<file path="src/rtl/persistence_pair_collector.sv">
// Collects (birth, death) persistence pairs from reduced columns into an output FIFO.
// Define PERSIST_ESSENTIAL_EN to build the zero map and the essential-class scan on flush.
module persistence_pair_collector #(
  parameter int unsigned ADDR_WIDTH      = 12,
  parameter int unsigned NUM_COLS        = 256,
  parameter int unsigned PAIR_FIFO_DEPTH = 16
) (
  input  logic                              clk,
  input  logic                              rst_n,
  input  logic                              enable,
  input  logic                              in_valid,
  output logic                              in_ready,
  input  logic [ADDR_WIDTH-1:0]             in_col,
  input  logic [ADDR_WIDTH-1:0]             in_pivot,
  input  logic                              in_zero,
  input  logic                              flush,
  output logic                              pair_valid,
  input  logic                              pair_ready,
  output logic [ADDR_WIDTH-1:0]             pair_birth,
  output logic [ADDR_WIDTH-1:0]             pair_death,
  output logic [$clog2(PAIR_FIFO_DEPTH):0]  fifo_level,
  output logic                              conflict_flag,
  output logic                              range_err,
  output logic [15:0]                       conflict_count,
  output logic                              flush_done
);

  localparam int unsigned MapW = (NUM_COLS > 1) ? $clog2(NUM_COLS) : 1;
  localparam int unsigned PtrW = $clog2(PAIR_FIFO_DEPTH);
  localparam int unsigned LvlW = PtrW + 1;

  localparam logic [1:0] StAccept = 2'd0;
  localparam logic [1:0] StDone   = 2'd2;
`ifdef PERSIST_ESSENTIAL_EN
  localparam logic [1:0] StScan   = 2'd1;
`endif

  logic [1:0]            state_q, state_d;
  logic [NUM_COLS-1:0]   pivot_map_q, pivot_map_d;
  logic                  range_err_q, range_err_d;
  logic                  conflict_flag_q, conflict_flag_d;
  logic [15:0]           conflict_count_q, conflict_count_d;

  logic [ADDR_WIDTH-1:0] birth_mem [PAIR_FIFO_DEPTH];
  logic [ADDR_WIDTH-1:0] death_mem [PAIR_FIFO_DEPTH];
  logic [PtrW-1:0]       wr_ptr_q, rd_ptr_q;
  logic [LvlW-1:0]       level_q;

  logic                  full, pop, accept, push;
  logic                  col_ok, piv_ok;
  logic [MapW-1:0]       piv_idx;
  logic [ADDR_WIDTH-1:0] push_birth, push_death;

`ifdef PERSIST_ESSENTIAL_EN
  logic [NUM_COLS-1:0]   zero_map_q, zero_map_d;
  logic [MapW-1:0]       k_q, k_d;
  logic [MapW-1:0]       col_idx;
  logic                  scan_need;

  assign col_idx   = in_col[MapW-1:0];
  assign scan_need = zero_map_q[k_q] && !pivot_map_q[k_q];
`endif

  // Fullness comes from the registered level, so a same-cycle pop never frees space.
  assign full     = (level_q == LvlW'(PAIR_FIFO_DEPTH));
  assign in_ready = rst_n && enable && (state_q == StAccept) && !full;
  assign accept   = in_valid && in_ready;
  assign pop      = pair_ready && (level_q != '0);
  assign col_ok   = (32'(in_col) < NUM_COLS);
  assign piv_ok   = (32'(in_pivot) < NUM_COLS);
  assign piv_idx  = in_pivot[MapW-1:0];

  always_comb begin
    state_d          = state_q;
    pivot_map_d      = pivot_map_q;
    range_err_d      = range_err_q;
    conflict_flag_d  = conflict_flag_q;
    conflict_count_d = conflict_count_q;
    push             = 1'b0;
    push_birth       = '0;
    push_death       = '0;
`ifdef PERSIST_ESSENTIAL_EN
    zero_map_d       = zero_map_q;
    k_d              = k_q;
`endif
    case (state_q)
      StAccept: begin
        if (accept) begin
          if (in_zero) begin
`ifdef PERSIST_ESSENTIAL_EN
            if (!col_ok) range_err_d = 1'b1;
            else         zero_map_d[col_idx] = 1'b1;
`endif
          end else if (!col_ok || !piv_ok) begin
            range_err_d = 1'b1;
          end else if (pivot_map_q[piv_idx]) begin
            conflict_flag_d = 1'b1;
            if (conflict_count_q != 16'hFFFF) conflict_count_d = conflict_count_q + 16'd1;
          end else begin
            pivot_map_d[piv_idx] = 1'b1;
            push                 = 1'b1;
            push_birth           = in_pivot;
            push_death           = in_col;
          end
        end
        // The record accepted alongside flush has already been folded in above.
        if (enable && flush) begin
`ifdef PERSIST_ESSENTIAL_EN
          state_d = StScan;
          k_d     = '0;
`else
          state_d = StDone;
`endif
        end
      end
`ifdef PERSIST_ESSENTIAL_EN
      StScan: begin
        if (enable && !(scan_need && full)) begin
          if (scan_need) begin
            push       = 1'b1;
            push_birth = ADDR_WIDTH'(k_q);
            push_death = '1;
          end
          if (k_q == MapW'(NUM_COLS - 1)) state_d = StDone;
          else                            k_d     = k_q + 1'b1;
        end
      end
`endif
      StDone: begin
        state_d     = StAccept;
        pivot_map_d = '0;
`ifdef PERSIST_ESSENTIAL_EN
        zero_map_d  = '0;
        k_d         = '0;
`endif
      end
      default: state_d = StAccept;
    endcase
  end

  always_ff @(posedge clk or negedge rst_n) begin
    if (!rst_n) begin
      state_q          <= StAccept;
      pivot_map_q      <= '0;
      range_err_q      <= 1'b0;
      conflict_flag_q  <= 1'b0;
      conflict_count_q <= '0;
      wr_ptr_q         <= '0;
      rd_ptr_q         <= '0;
      level_q          <= '0;
`ifdef PERSIST_ESSENTIAL_EN
      zero_map_q       <= '0;
      k_q              <= '0;
`endif
    end else begin
      state_q          <= state_d;
      pivot_map_q      <= pivot_map_d;
      range_err_q      <= range_err_d;
      conflict_flag_q  <= conflict_flag_d;
      conflict_count_q <= conflict_count_d;
`ifdef PERSIST_ESSENTIAL_EN
      zero_map_q       <= zero_map_d;
      k_q              <= k_d;
`endif
      if (push) wr_ptr_q <= wr_ptr_q + 1'b1;
      if (pop)  rd_ptr_q <= rd_ptr_q + 1'b1;
      case ({push, pop})
        2'b10:   level_q <= level_q + 1'b1;
        2'b01:   level_q <= level_q - 1'b1;
        default: level_q <= level_q;
      endcase
    end
  end

  // Storage is not reset; the outputs are masked while the FIFO is empty.
  always_ff @(posedge clk) begin
    if (push) begin
      birth_mem[wr_ptr_q] <= push_birth;
      death_mem[wr_ptr_q] <= push_death;
    end
  end

  assign pair_valid     = (level_q != '0);
  assign pair_birth     = pair_valid ? birth_mem[rd_ptr_q] : '0;
  assign pair_death     = pair_valid ? death_mem[rd_ptr_q] : '0;
  assign fifo_level     = level_q;
  assign conflict_flag  = conflict_flag_q;
  assign range_err      = range_err_q;
  assign conflict_count = conflict_count_q;
  assign flush_done     = (state_q == StDone);

endmodule
</file>
<file path="config.mk">
export PLATFORM = ihp-sg13g2
export DESIGN_NAME = persistence_pair_collector
export DESIGN_NICKNAME = d
export VERILOG_FILES = /design/src/rtl/persistence_pair_collector.sv
export SDC_FILE = /design/constraint.sdc
export NUM_CORES = 1
export LEC_CHECK = 0
export ABC_CLOCK_PERIOD_IN_PS = 2800
export BUFFER_PORTS_ARGS = -buffer_cell sg13g2_buf_4
export CORE_MARGIN = 20
export CORE_UTILIZATION = 30
export CTS_CLUSTER_DIAMETER = 120
export CTS_CLUSTER_SIZE = 6
export DETAILED_ROUTE_END_ITERATION = 7
export GPL_TIMING_DRIVEN = 0
export HOLD_SLACK_MARGIN = 0.02
export PLACE_DENSITY_LB_ADDON = 0.3
export SYNTH_ARGS = -nofsm -noshare
export SYNTH_HDL_FRONTEND = slang
export SYNTH_SLANG_ARGS = --single-unit
</file>
<file path="constraint.sdc">
create_clock -name clk -period 2.8 [get_ports clk]
set_clock_uncertainty 0.15 [all_clocks]
set_input_delay 0.84 -clock clk [delete_from_list [all_inputs] [get_ports clk]]
set_output_delay 0.84 -clock clk [all_outputs]
set_load 0.02 [all_outputs]
</file>
== Word-level counts from Yosys, hierarchy flattened ==
Memories as Yosys holds them, arrays and structs flattened.
Cells that the tools add are included.

* Word-level logic and storage cells: 82
* RAM bits: 384
* Register bits: 289
* Memories: 2
* Output and inout port bits: 50
* Input bits: 31

* Bitwise logic cells: 3
* Eq/ne operators: 10
* Muxes and demuxes: 31
* $lt $le $gt $ge: 4
* Reduce and logical (&&, ||, !) cells: 19
* Add/subtract/negate cells: 5

{| class="wikitable"
|+ Memories
! memory !! words !! width !! read ports !! clocked after memory_dff !! wr ports !! RTL line !! text
|-
| birth_mem || 16 || 12 || 1 || 0 || 1 || 44 || <nowiki>logic [ADDR_WIDTH-1:0] birth_mem [PAIR_FIFO_DEPTH];</nowiki>
|-
| death_mem || 16 || 12 || 1 || 0 || 1 || 45 || <nowiki>logic [ADDR_WIDTH-1:0] death_mem [PAIR_FIFO_DEPTH];</nowiki>
|}

{| class="wikitable"
|+ Operator list
! kind !! number
|-
| two-way mux 256 bit || 4
|-
| case mux 256 bit (2 select lines) || 1
|-
| OR 256 bit || 1
|-
| two-way mux 12 bit || 12
|-
| < comparator 12 x 9 -> 1 bit, second input constant || 2
|-
| adder 16 x 1 -> 16 bit, second input constant || 1
|-
| != test 16 bit, second input constant || 1
|-
| case mux 5 bit (2 select lines) || 1
|-
| AND reduction 5 bit || 2
|-
| < comparator 8 x 9 -> 1 bit, second input constant || 1
|-
| two-way mux 1 bit || 9
|-
| adder 4 x 1 -> 4 bit, second input constant || 2
|-
| binary-select mux 1 bit (select 8 bit) || 1
|-
| demux 1 bit (select 8 bit) || 1
|-
| greater-or-equal comparator 8 x 1 -> 1 bit, second input constant || 1
|-
| != test 2 bit, second input constant || 4
|-
| logical AND 1 bit || 7
|-
| AND reduction 6 bit || 1
|-
| adder 5 x 1 -> 5 bit, second input constant || 1
|-
| equality test 5 bit, second input constant || 1
|-
| nonzero test 5 bit || 1
|-
| subtractor 5 x 1 -> 5 bit, second input constant || 1
|-
| equality test 2 bit, second input constant || 2
|-
| two-way mux 2 bit || 2
|-
| other kinds (8) || 12
|}

== Depth between registers and ports, before layout ==
Gate-level depths: netlist of run 1.

* Depth in word-level cells: 10
* Depth in mapped cells: 17
* Depth with buffers taken out: 9

== Worst setup path after synthesis of run 1 ==
No wires, ideal clock.

* Path kind: input -> register
* From: in in_pivot[0]
* To: mem birth_mem[4][1]
* Required time: 2.528 ns
* Setup slack: -0.093 ns
* Library setup time: 0.122 ns
* Cell stages on the path: 15
* Data arrival time: 2.621 ns
* Path buffers: 6
* Path through: buf_8 buf_4 mux4_1 mux2_1 nor3_1 nor3_1 a22oi_1 and3_1 buf_2 nand3_1 buf_4 nor4_2 buf_8 buf_8 mux2_1

* Word-level cells in the longest chain between the ends: 9
* Elaborated cells between the ends (all ways): 17
* Those cells by class: 1 x order compare; 14 x mux; 2 x reduce/logical

{| class="wikitable"
|+ Ends and longest elaborated chain
! what !! RTL line !! text
|-
| from (decl) || 14 || <nowiki>input logic [ADDR_WIDTH-1:0] in_pivot,</nowiki>
|-
| binary-select mux 1 bit (select 8 bit) / < comparator 12 x 9 -> 1 bit (equally long branches) || 96, 70 ||
|-
| two-way mux 1 bit (not written as such) / zero test 1 bit (equally long branches) || 96, 94 ||
|-
| two-way mux 1 bit / logical OR 1 bit (equally long branches) || 96, 94 ||
|-
| two-way mux 1 bit || 94 || <nowiki>end else if (!col_ok || !piv_ok) begin</nowiki>
|-
| two-way mux 1 bit || 89 || <nowiki>if (in_zero) begin</nowiki>
|-
| two-way mux 1 bit || 88 || <nowiki>if (accept) begin</nowiki>
|-
| two-way mux 1 bit || 86 || <nowiki>case (state_q)</nowiki>
|-
| two-way mux 1 bit || 177 || <nowiki>if (push) begin</nowiki>
|-
| two-way mux 1 bit (not written as such) || 178 || <nowiki>birth_mem[wr_ptr_q] <= push_birth;</nowiki>
|-
| to (decl) || 44 ||
|}

Parallel ways exist; a longest one is shown, timed or not. The select of a mux whose other input is x is not followed.

== Worst setup path in the final report of run 1 ==
* From: in in_pivot[2]
* To: mem birth_mem[10][0]

The elaborated chain is that of the path after synthesis.

==> results.md, run 1 <==
* Mapped Avg Cell Area at approximately 23 sq um
* Layout Cells excl Fill at approximately 2900
* Max_cap viols at 0
* Starting density of the core at 0.305
* Fraction of layout cells with a size suffix above 1 at 0.175
* Remaining Overflow, GRT at 0
* Startpoint Class: primary input
* Reg clk slew, reported paths at ~0.020 ns
* Yosys top cell area share at 0.557
* Number of remaining DRC errors at 0
* Fmax at approximately 300 MHz
* Leak at 6430 nW
* Area grow syn2layout at 31.9%
* Period minus WS final at between 3 and 4 ns
* R2r setup slk at roughly 0.30 ns
* Cell count after synthesis at 2113
* Io pins at 81
* FF+latch count, synth at 544
* Initial antenna violation count at 0
* GRT Overall Usage at 0.0759
* Total core area at around 160000 sq um
* Path depth of the worst reg2reg path at 16
* Post-synth top cells: dfrbpq_1, nand2b_1, o21ai_1, mux2_1, buf_1
* CTS Sinks at 544
* Clock Latency Late Sink at 0.36 ns
* Vias in the first global route at just over 20000
* Die W at about 440 um
* CTS tree: done
* Routed WL per cell at between 40 and 50 um
* HP Start: conflict_flag
* Tot Pwr at between 20 and 25 mW
* Cts bufs inserted at around 110
* Port bufs at between 50 and 60
* Crit path DAT at around 3.4 ns
* Drt first pass iters at 5
* Critical setup path kind: in2reg
* Top cells by area, synth: dfrbpq_1, mux2_1, mux4_1
* Synth cell types at 38
* Worst vdd rail ir drop at 13.1 mV
* N_diodes at 0
* Routed wire length at roughly 120 mm
* Max-fanout violation count at 1
* Total die area at a little under 200000 sq um
* Req. time, crit path at around 2.9 ns
* Routed vias/inst at around 6.6
* Failing checks: fanout limit, setup timing
* Post-synthesis sequential area ratio at 0.557
* Hold path cells at 1
* # setup viols final at roughly 540
* Final WS setup at -0.463 ns
* Post-DP HPWL at ~86 mm
* Crit end category: flop
* Antenna Nets Post-Route at 0
* Worst Hold Endpoint: conflict_flag
* Status: finished with violations
* Fin crit share at 1.17
* Layout Nets at about 2900
* Setup_tns at -189.05 ns
* DR iter-0 viols at around 950
* CTS H-tree lvls at 4
* Die height at approximately 440 um
* Fin. max-slew vios at 0
* Synth Flop Type: dfrbpq_1
* RR Endpoint: birth_mem[10][0]
* Maximum fanout along the worst path at 8
* Placed cells at 2637
* HP Class: reg2reg
* Hold Vio Cnt, Final at 0
* Pwr dens at about 350 nW/um^2
* Relative slew slack at 0.861
* Unrepaired setup endpoints after global routing: true
* CTS Buffer Depth at 3
* Largest net degree at the start of global routing at 17
* Slew @ Worst Pin at about 0.35 ns
* Ys Warns at 1
* DR vias at approximately 19000
* # rows at 104
* Mapped Area at ~48000 sq um
* Most frequent cell after synthesis: dfrbpq_1
* Post-synth top area cell: dfrbpq_1
* Gp weighted congestion at between 0.4 and 0.5
* Origin of the critical flop-to-flop path: state_q[1]
* Clk Tree Root Cell: buf_16
* Tap Cells at 0
* Global-route wire length before repair at 166 mm
-- what timing repair did --
action / 4_1_cts / 5_1_grt
pin swaps: 149 / 57
setup buffers: 84 / 55
cloned: 0 / 0
gates resized for setup: 439 / 136
endpoints found under the setup margin: 556 / 552
hold buffers: 0 / 0
-- through the flow --
| step | setup WS (ns) | utilization | cell area [sq um] | hold WS (ns) |
|---|---|---|---|---|
| final | -0.463 | 0.402 | 63100 | 0.133 |
| after global routing | -0.519 | 0.402 | 63100 | 0.147 |
| after CTS | -0.399 | 0.394 | 61800 | 0.137 |
| after detailed placement | -3.30 | 0.334 | 52300 | 0.128 |
| after global placement | -1.77 | 0.324 | 50800 | 0.126 |
| after floorplan | -0.0102 | - | 50000 | 0.116 |
-- cell type report --
cell class / instances / area (sq um)
flip-flops and latches: 544 / 26600
clock buffers: 113 / 5130
tie cells: 264 / 1920
inverters: 10 / 61.7
repair buffers: 383 / 7000
clock inverters: 2 / 10.9
plain buffers: 221 / 3830
multi-input cells: 1332 / 18500
fillers: 9097 / 93700
-- cells by family after synthesis --
group	after synthesis	synth area share
AO/OA/AOI/OAI	320	0.0625
other	2	0.000304
AND/OR/NAND/NOR	591	0.113
XOR/XNOR	25	0.00759
buffers and inverters	235	0.0577
flip-flops	544	0.557
multiplexers	396	0.201
-- cells in the final DEF (no fill, tap or decap), drive strengths merged --
| master | n |
|---|---|
| nor3 | 27 |
| nand4 | 13 |
| tiehi | 256 |
| nor2b | 30 |
| nand3 | 31 |
| inv | 12 |
| tielo | 8 |
| a21o | 3 |
| and4 | 8 |
| buf | 717 |
| a22oi | 17 |
| or4 | 1 |
| or3 | 3 |
| dfrbpq | 544 |
| or2 | 6 |
| mux2 | 274 |
| a21oi | 7 |
| nor4 | 12 |
| mux4 | 122 |
| nand2 | 96 |
| o21ai | 285 |
| nand2b | 305 |
| and2 | 12 |
| xor2 | 11 |
| nand3b | 5 |
| xnor2 | 14 |
| nor2 | 34 |
| and3 | 8 |
| a221oi | 8 |
-- worst max-delay path by stage --
stage                      from                to  slack (ns)  depth (start not counted)
global placement          rst_n   birth_mem[7][6]       -1.77                         11
CTS                 in_pivot[0]  birth_mem[12][1]       -0.40                         24
floorplan           in_pivot[0]   birth_mem[4][1]       -0.01                         14
global route        in_pivot[0]  pivot_map_q[102]       -0.52                         23
finish              in_pivot[2]  birth_mem[10][0]       -0.46                         21
detailed placement  in_pivot[0]  pivot_map_q[139]       -3.30                         23
-- registers in the layout, summed over array words and instances (netlist names) --
signal	cells
pivot_map_q	256
birth_mem	128
death_mem	128
conflict_count	16
fifo_level	5
rd_ptr_q	4
wr_ptr_q	4
conflict_flag	1
range_err	1
state_q	1
-- power breakdown --
| group | switching [mW] | internal [mW] |
|---|---|---|
| Sequential | 0.0334 | 10.6 |
| Clock | 2.64 | 5.85 |
| Combinational | 1.12 | 1.75 |
| Total | 3.79 | 18.2 |
-- worst max-delay path, cell delays in order --
cell and delay, ns:
buf_4 0.07, buf_4 0.11, buf_2 0.17, inv_2 0.12
buf_2 0.17, buf_4 0.15, and4_1 0.14, a22oi_1 0.14
nand3_1 0.17, nor4_2 0.17, buf_2 0.14, nand3_1 0.13
buf_4 0.13, buf_8 0.08, buf_8 0.07, nor3_2 0.08
buf_8 0.12, buf_16 0.07, buf_16 0.07, buf_8 0.06
mux2_1 0.14
-- metal layers --
layer	GRT usage	part of all wire	wire, um
Metal5	0	0.0014	164
Metal4	0.00296	0.037	4240
Metal3	0.126	0.45	52200
Metal2	0.180	0.51	58600
No activity file was read; power rests on OpenSTA's default activity.
==> run 2, diff against run 1 <==
--- a/config.mk
+++ b/config.mk
@@ -8,7 +8,7 @@
 export ABC_CLOCK_PERIOD_IN_PS = 2800
 export BUFFER_PORTS_ARGS = -buffer_cell sg13g2_buf_4
 export CORE_MARGIN = 20
-export CORE_UTILIZATION = 30
+export CORE_UTILIZATION = 54
 export CTS_CLUSTER_DIAMETER = 120
 export CTS_CLUSTER_SIZE = 6
 export DETAILED_ROUTE_END_ITERATION = 7
==> run 2 against run 1 <==
Compared with the run above: the flow still finishes with violations (fanout limit, setup timing); setup slack worse by 0.22 ns; clock-buffer cell count stayed put; combinational power hardly changed; register-to-register slack worse by 0.17 ns; power is 0.20% lower; sequential power hardly changed; die area is 41% lower; critical path type unchanged; highest routed layer unchanged.
==> results.md, run 2 (synthesis results as in run 1) <==
* Starting density of the core at 0.546 (+0.241)
* HP Start: range_err
* Fraction of layout cells with a size suffix above 1 at 0.175 (+0.000331)
* CTS Buffer Depth at 3 (unchanged)
* Crit end category: flop
* GRT Overall Usage at 0.124 (+0.0479)
* Crit path DAT at 3.55 ns (+0.20 ns)
* Post-DP HPWL at 77.8 mm (-9.1%)
* Hold Vio Cnt, Final at 0 (unchanged)
* Vias in the first global route at 20085 (-0.22%)
* Fin util at 0.730 (+0.328)
* Status: finished with violations
* Clk Tree Root Cell: buf_16
* Gp weighted congestion at 0.504 (+3.7%)
* Clk pwr share at 0.386 (about the same)
* Fin. max-slew vios at 0 (unchanged)
* Largest registers: pivot_map_q (256), birth_mem (128), death_mem (128)
* Sequential fraction of design power at 0.485 (about the same)
* Routed vias/inst at 7.14 (+8.7%)
* Reg clk slew, reported paths at 0.02 ns (about the same)
* # rows at 78 (-25%)
* Largest net degree at the start of global routing at 17 (unchanged)
* Switch Pwr at 3.77 mW (-0.54%)
* Area grow syn2layout at 33.8%
* Tap Cells at 0 (unchanged)
* Crit-path most repeated cell: buf_8
* # setup viols final at 538 (unchanged)
* Hold buffers post-CTS at 0 (unchanged)
* Maximum fanout along the worst path at 8 (unchanged)
* Biggest register: pivot_map_q
* Clock Latency Late Sink at 0.34 ns (-0.02 ns)
* Final instance area at 64000 sq um (+1.4%)
* CP peak stage delay at 0.24 ns (+0.07 ns)
* Io pins at 81 (unchanged)
* Most common cell after layout, fill and taps aside: dfrbpq_1
* Global-route wire length before repair at 160 mm (-3.7%)
* Most frequent cells in the layout: dfrbpq_1, nand2b_1, o21ai_1, mux2_1, buf_1
* Initial antenna violation count at 0 (unchanged)
* Origin of the critical flop-to-flop path: pivot_map_q[186]
* Slew @ Worst Pin at 0.448 ns (+0.0995 ns)
* Req. time, crit path at 2.87 ns (-0.02 ns)
* CP bufs+invs at 15 (+1)
* Placed cells at 2629 (-0.30%)
* N_diodes at 0 (unchanged)
* Remaining Overflow, GRT at 0 (unchanged)
* Layout Nets at 2902 (+0.24%)
* Tot Pwr at 22.0 mW (-0.20%)
* Period minus WS final at 3.49 ns (+0.223 ns)
* Startpoint Class: primary input
* HP Class: reg2reg
* Relative slew slack at 0.821 (-0.0397)
* Worst vdd rail ir drop at 3.99 mV (-70%)
* CTS tree: done
* CP Cell Sequence: buf_4, buf_8, buf_8, buf_8, buf_8, buf_8, buf_8, mux4_1, a22oi_1, nand4_1, a22oi_1, and3_1, buf_4, nand3_1, buf_4, buf_8, buf_16, buf_1, nor3_2, buf_8, buf_16, buf_16, mux2_1
* Port bufs at 58 (unchanged)
* Final WS setup at -0.685 ns (-0.223 ns)
* DR vias at 20520 (+8.9%)
* Routed wire length at 118 mm (+2.5%)
* Pint at 18.2 mW (-0.11%)
* Leak at 2180 nW (-66%)
* Die W at 338 um (-23%)
* DR iter-0 viols at 1690 (+78%)
* Cts bufs inserted at 108 (unchanged)
* Antenna Nets Post-Route at 0 (unchanged)
* Fin crit share at 1.24 (+0.0795)
* Layout Cells excl Fill at 2875 (+0.21%)
* Critical Path End: birth_mem[6][0]
* Delay-heaviest family, CP: buffers and inverters
* Total core area at 87600 sq um (-44%)
* Unrepaired setup endpoints after global routing: true
* Max-fanout violation count at 1 (unchanged)
* Total die area at 114000 sq um (-41%)
* Path depth of the worst reg2reg path at 17 (+1)
* Crit. Startpoint: in_pivot[3]
* Critical setup path kind: in2reg
* Failing checks: fanout limit, setup timing
* Drt first pass iters at 5 (unchanged)
* Routed WL per cell at 41.1 um (+2.3%)
* R2r setup slk at 0.13 ns (-0.17 ns)
* Worst path depth at 23 (+9.5%)
* Die height at 338 um (-23%)
* Largest register FFs at 256 (unchanged)
* Fmax at 287 MHz (-6.4%)
* Cell area after placement at 52200 sq um (-0.11%)
* Max_cap viols at 0 (unchanged)
* Critical path's slowest cell: a22oi_1
* Sw Share at 0.172 (-0.000577)
* CTS H-tree lvls at 4 (unchanged)
* Number of remaining DRC errors at 0 (unchanged)
* Combinational share of power at 0.129 (about the same)
* CTS Sinks at 544 (unchanged)
* RR Endpoint: birth_mem[6][0]
* Pwr dens at 343 nW/um^2 (-1.6%)
==> run 2: how the worst min path moves through the flow <==
stage,endpoint,slack (ns),depth (start not counted)
after floorplan,pivot_map_q[103],0.12,2
after global placement,pivot_map_q[205],0.13,2
after detailed placement,conflict_flag,0.13,1
after CTS,range_err,0.13,1
after global routing,range_err,0.14,1
final,range_err,0.13,1
==> run 2: per-stage QoR <==
| stage | hold WS (ns) | setup slack [ns] | TNS (ns) |
|---|---|---|---|
| finish | 0.133 | -0.685 | -286.81 |
| global placement | 0.126 | -1.33 | -706.59 |
| CTS | 0.133 | -0.413 | -147.96 |
| detailed placement | 0.128 | -3.23 | -1518.11 |
| global route | 0.144 | -0.712 | -294.97 |
| floorplan | 0.116 | -0.0102 | -0.377 |
==> run 2: repair_timing <==
action                     in CTS  in global routing
setup endpoints to repair     556                555
setup buffers                  59                 81
resized for setup             375                219
pin swaps                     140                162
==> run 2: layout make-up <==
cell class                 count  area, sq um
buffer                       223         4120
clock buffer                 113         5130
clock inverter                 1         7.26
fill                        3063        23600
inverter                      10         67.1
multi-input combinational   1332        18500
sequential                   544        26700
tie                          264         1920
timing repair buffer         388         7600
==> run 2: power groups by stage <==
stage | sequential (mW) | combinational (mW) | clock [mW]
2_1_floorplan | 10.7 | 1.97 | 0
3_3_place_gp | 10.7 | 2.48 | 0
3_5_place_dp | 10.7 | 2.62 | 0
4_1_cts | 10.6 | 2.74 | 8.44
5_1_grt | 10.7 | 2.93 | 8.77
6_report | 10.7 | 2.84 | 8.48
==> run 2: layer usage <==
layer	part of all wire	vias up	wire length, um	track usage
Metal5	0.0055	-	649	0.000513
Metal2	0.50	9949	58700	0.304
Metal3	0.41	1207	48400	0.194
Metal1	-	9303	-	-
Metal4	0.087	61	10300	0.00888
==> run 3, diff against run 2 <==
--- a/config.mk
+++ b/config.mk
@@ -15,6 +15,7 @@
 export GPL_TIMING_DRIVEN = 0
 export HOLD_SLACK_MARGIN = 0.02
 export PLACE_DENSITY_LB_ADDON = 0.3
+export RECOVER_POWER = 100
 export SYNTH_ARGS = -nofsm -noshare
 export SYNTH_HDL_FRONTEND = slang
 export SYNTH_SLANG_ARGS = --single-unit
==> run 3 against run 2 <==
Compared with the run above: the flow still finishes with violations (fanout limit, setup timing); global-route usage did not move; first-iteration DRC count rose by 1.8%; cell count did not move; critical path type unchanged; critical endpoint unchanged.
==> results.md, run 3 (synthesis results as in run 1) <==
* Port bufs at 58 (unchanged)
* Sequential fraction of design power at 0.486 (about the same)
* CP Cell Sequence: buf_4, buf_8, buf_8, buf_8, buf_8, buf_8, buf_8, mux4_1, a22oi_1, nand4_1, a22oi_1, and3_1, buf_4, nand3_1, buf_4, buf_8, buf_16, buf_1, nor3_2, buf_8, buf_16, buf_16, mux2_1
* Number of remaining DRC errors at 0 (unchanged)
* Hold slack at 0.127 ns (-0.00640 ns)
* Leak at 2190 nW (+0.26%)
* Most common cell after layout, fill and taps aside: dfrbpq_1
* Fraction of layout cells with a size suffix above 1 at 0.165 (-0.0101)
* Multi-input gate area at 18500 sq um (about the same)
* Clk Tree Root Cell: buf_16
* Reg clk slew, reported paths at 0.02 ns (about the same)
* Gp weighted congestion at 0.504 (unchanged)
* Die height at 338 um (unchanged)
* Vias in the first global route at 20085 (unchanged)
* Maximum fanout along the worst path at 8 (unchanged)
* Fin. max-slew vios at 0 (unchanged)
* Total core area at 87600 sq um (unchanged)
* Period minus WS final at 3.49 ns (+0.000185 ns)
* Filler Cells Inserted at 3085 (+0.72%)
* Placed cells at 2629 (unchanged)
* DR iter-0 viols at 1721 (+1.8%)
* Remaining Overflow, GRT at 0 (unchanged)
* Io pins at 81 (unchanged)
* Starting density of the core at 0.546 (unchanged)
* # setup viols final at 550 (+2.2%)
* DR vias at 20475 (-0.22%)
* Antenna Nets Post-Route at 0 (unchanged)
* Critical setup path kind: in2reg
* Worst vdd rail ir drop at 3.98 mV (-0.31%)
* Unrepaired setup endpoints after global routing: true
* Final WS setup at -0.685 ns (-0.000185 ns)
* Startpoint Class: primary input
* Total die area at 114000 sq um (unchanged)
* Hold buffers post-CTS at 0 (unchanged)
* N_diodes at 0 (unchanged)
* Crit-path most repeated cell: buf_8
* Fmax at 287 MHz (about the same)
* Hold Vio Cnt, Final at 0 (unchanged)
* Combinational share of power at 0.128 (about the same)
* Clk pwr share at 0.387 (about the same)
* Clock Latency Late Sink at 0.34 ns (about the same)
* Failing checks: fanout limit, setup timing
* Routed vias/inst at 7.12 (-0.22%)
* Largest net degree at the start of global routing at 17 (unchanged)
* CTS tree: done
* Slew @ Worst Pin at 0.456 ns (+0.00760 ns)
* CTS H-tree lvls at 4 (unchanged)
* Drt first pass iters at 5 (unchanged)
* Crit end category: flop
* Layout Cells excl Fill at 2875 (unchanged)
* Req. time, crit path at 2.87 ns (about the same)
* Cts bufs inserted at 108 (unchanged)
* Layout Nets at 2902 (unchanged)
* Die W at 338 um (unchanged)
* Routed WL per cell at 41.0 um (-0.20%)
* Register Area at 26700 sq um (unchanged)
* Post-DP HPWL at 77.8 mm (unchanged)
* Switch Pwr at 3.77 mW (-0.20%)
* GRT Overall Usage at 0.124 (unchanged)
* Most frequent cells in the layout: dfrbpq_1, nand2b_1, buf_1, o21ai_1, mux2_1
* Relative slew slack at 0.818 (-0.00303)
* Fin crit share at 1.24 (about the same)
* Largest registers: pivot_map_q (256), birth_mem (128), death_mem (128)
* Pwr dens at 344 nW/um^2 (+0.17%)
* CTS Buffer Depth at 3 (unchanged)
* Status: finished with violations
* CP peak stage delay at 0.23 ns (about the same)
* Biggest register: pivot_map_q
* Global-route wire length before repair at 160 mm (unchanged)
* Pint at 18.2 mW (-0.16%)
* Critical path's slowest cell: a22oi_1
* Sw Share at 0.172 (about the same)
* Crit path DAT at 3.56 ns (about the same)
* Initial antenna violation count at 0 (unchanged)
* Fin util at 0.728 (-0.00248)
* # rows at 78 (unchanged)
* Largest register FFs at 256 (unchanged)
* Tap Cells at 0 (unchanged)
* Max-fanout violation count at 1 (unchanged)
* CTS Sinks at 544 (unchanged)
* Area grow syn2layout at 33.3%
* Routed wire length at 118 mm (-0.20%)
* Max_cap viols at 0 (unchanged)
* HP Class: reg2reg
==> run 3: what timing repair did <==
item                       4_1_cts  5_1_grt
pin swaps                      140      162
setup endpoints to repair      556      555
gates resized for setup        375      219
setup buffers                   59       81
==> run 3: power groups by stage <==
stage / sequential (mW) / combinational (mW) / clock [mW]
finish: 10.7 / 2.80 / 8.48
global route: 10.7 / 2.90 / 8.77
CTS: 10.6 / 2.74 / 8.44
detailed placement: 10.7 / 2.62 / 0
global placement: 10.7 / 2.48 / 0
floorplan: 10.7 / 1.97 / 0
==> run 3: critical path: cells and delay by family <==
family                 cells  cell delay [ns]
AOI/OAI and AO/OA          2             0.34
buffers and inverters     15             1.39
muxes                      2             0.34
and+or+nand+nor            4             0.61
==> run 3: final cells by class <==
type,instances,share of cell area
Sequential cell,544,0.418
Multi-Input combinational cell,1332,0.290
Timing Repair Buffer,388,0.116
Clock buffer,113,0.0804
Buffer,223,0.0646
Tie cell,264,0.0301
Inverter,10,0.00105
Clock inverter,1,0.000114
==> run 3: stage by stage <==
| stage | setup WS, ns | setup TNS (ns) | cell area, sq um | power (mW) |
|---|---|---|---|---|
| floorplan | -0.0102 | -0.377 | 50000 | 12.7 |
| global placement | -1.33 | -706.59 | 50800 | 13.2 |
| detailed placement | -3.23 | -1518.11 | 52200 | 13.3 |
| CTS | -0.413 | -147.96 | 60900 | 21.8 |
| global route | -0.712 | -300.47 | 63700 | 22.3 |
| finish | -0.685 | -286.70 | 63700 | 21.9 |
==> run 3: routing by layer <==
metal,vias to the layer above,wire length (um),GRT usage
Metal3,1207,48400,0.194
Metal5,-,536,0.000513
Metal1,9299,-,-
Metal2,9909,58600,0.304
Metal4,60,10300,0.00888
==> run 3: worst paths after layout <==
kind                                       start          endpoint  slack (ns)  cells past startpoint
worst max-delay path                 in_pivot[3]   birth_mem[6][0]       -0.69                     23
worst max register to register  pivot_map_q[186]   birth_mem[6][0]        0.14                     17
max in group asynchronous                  rst_n  pivot_map_q[159]        0.68                      5
min in group asynchronous                  rst_n  pivot_map_q[157]        0.88                      2
worst min-delay path                   range_err         range_err        0.13                      1
worst min register to register         range_err         range_err        0.13                      1
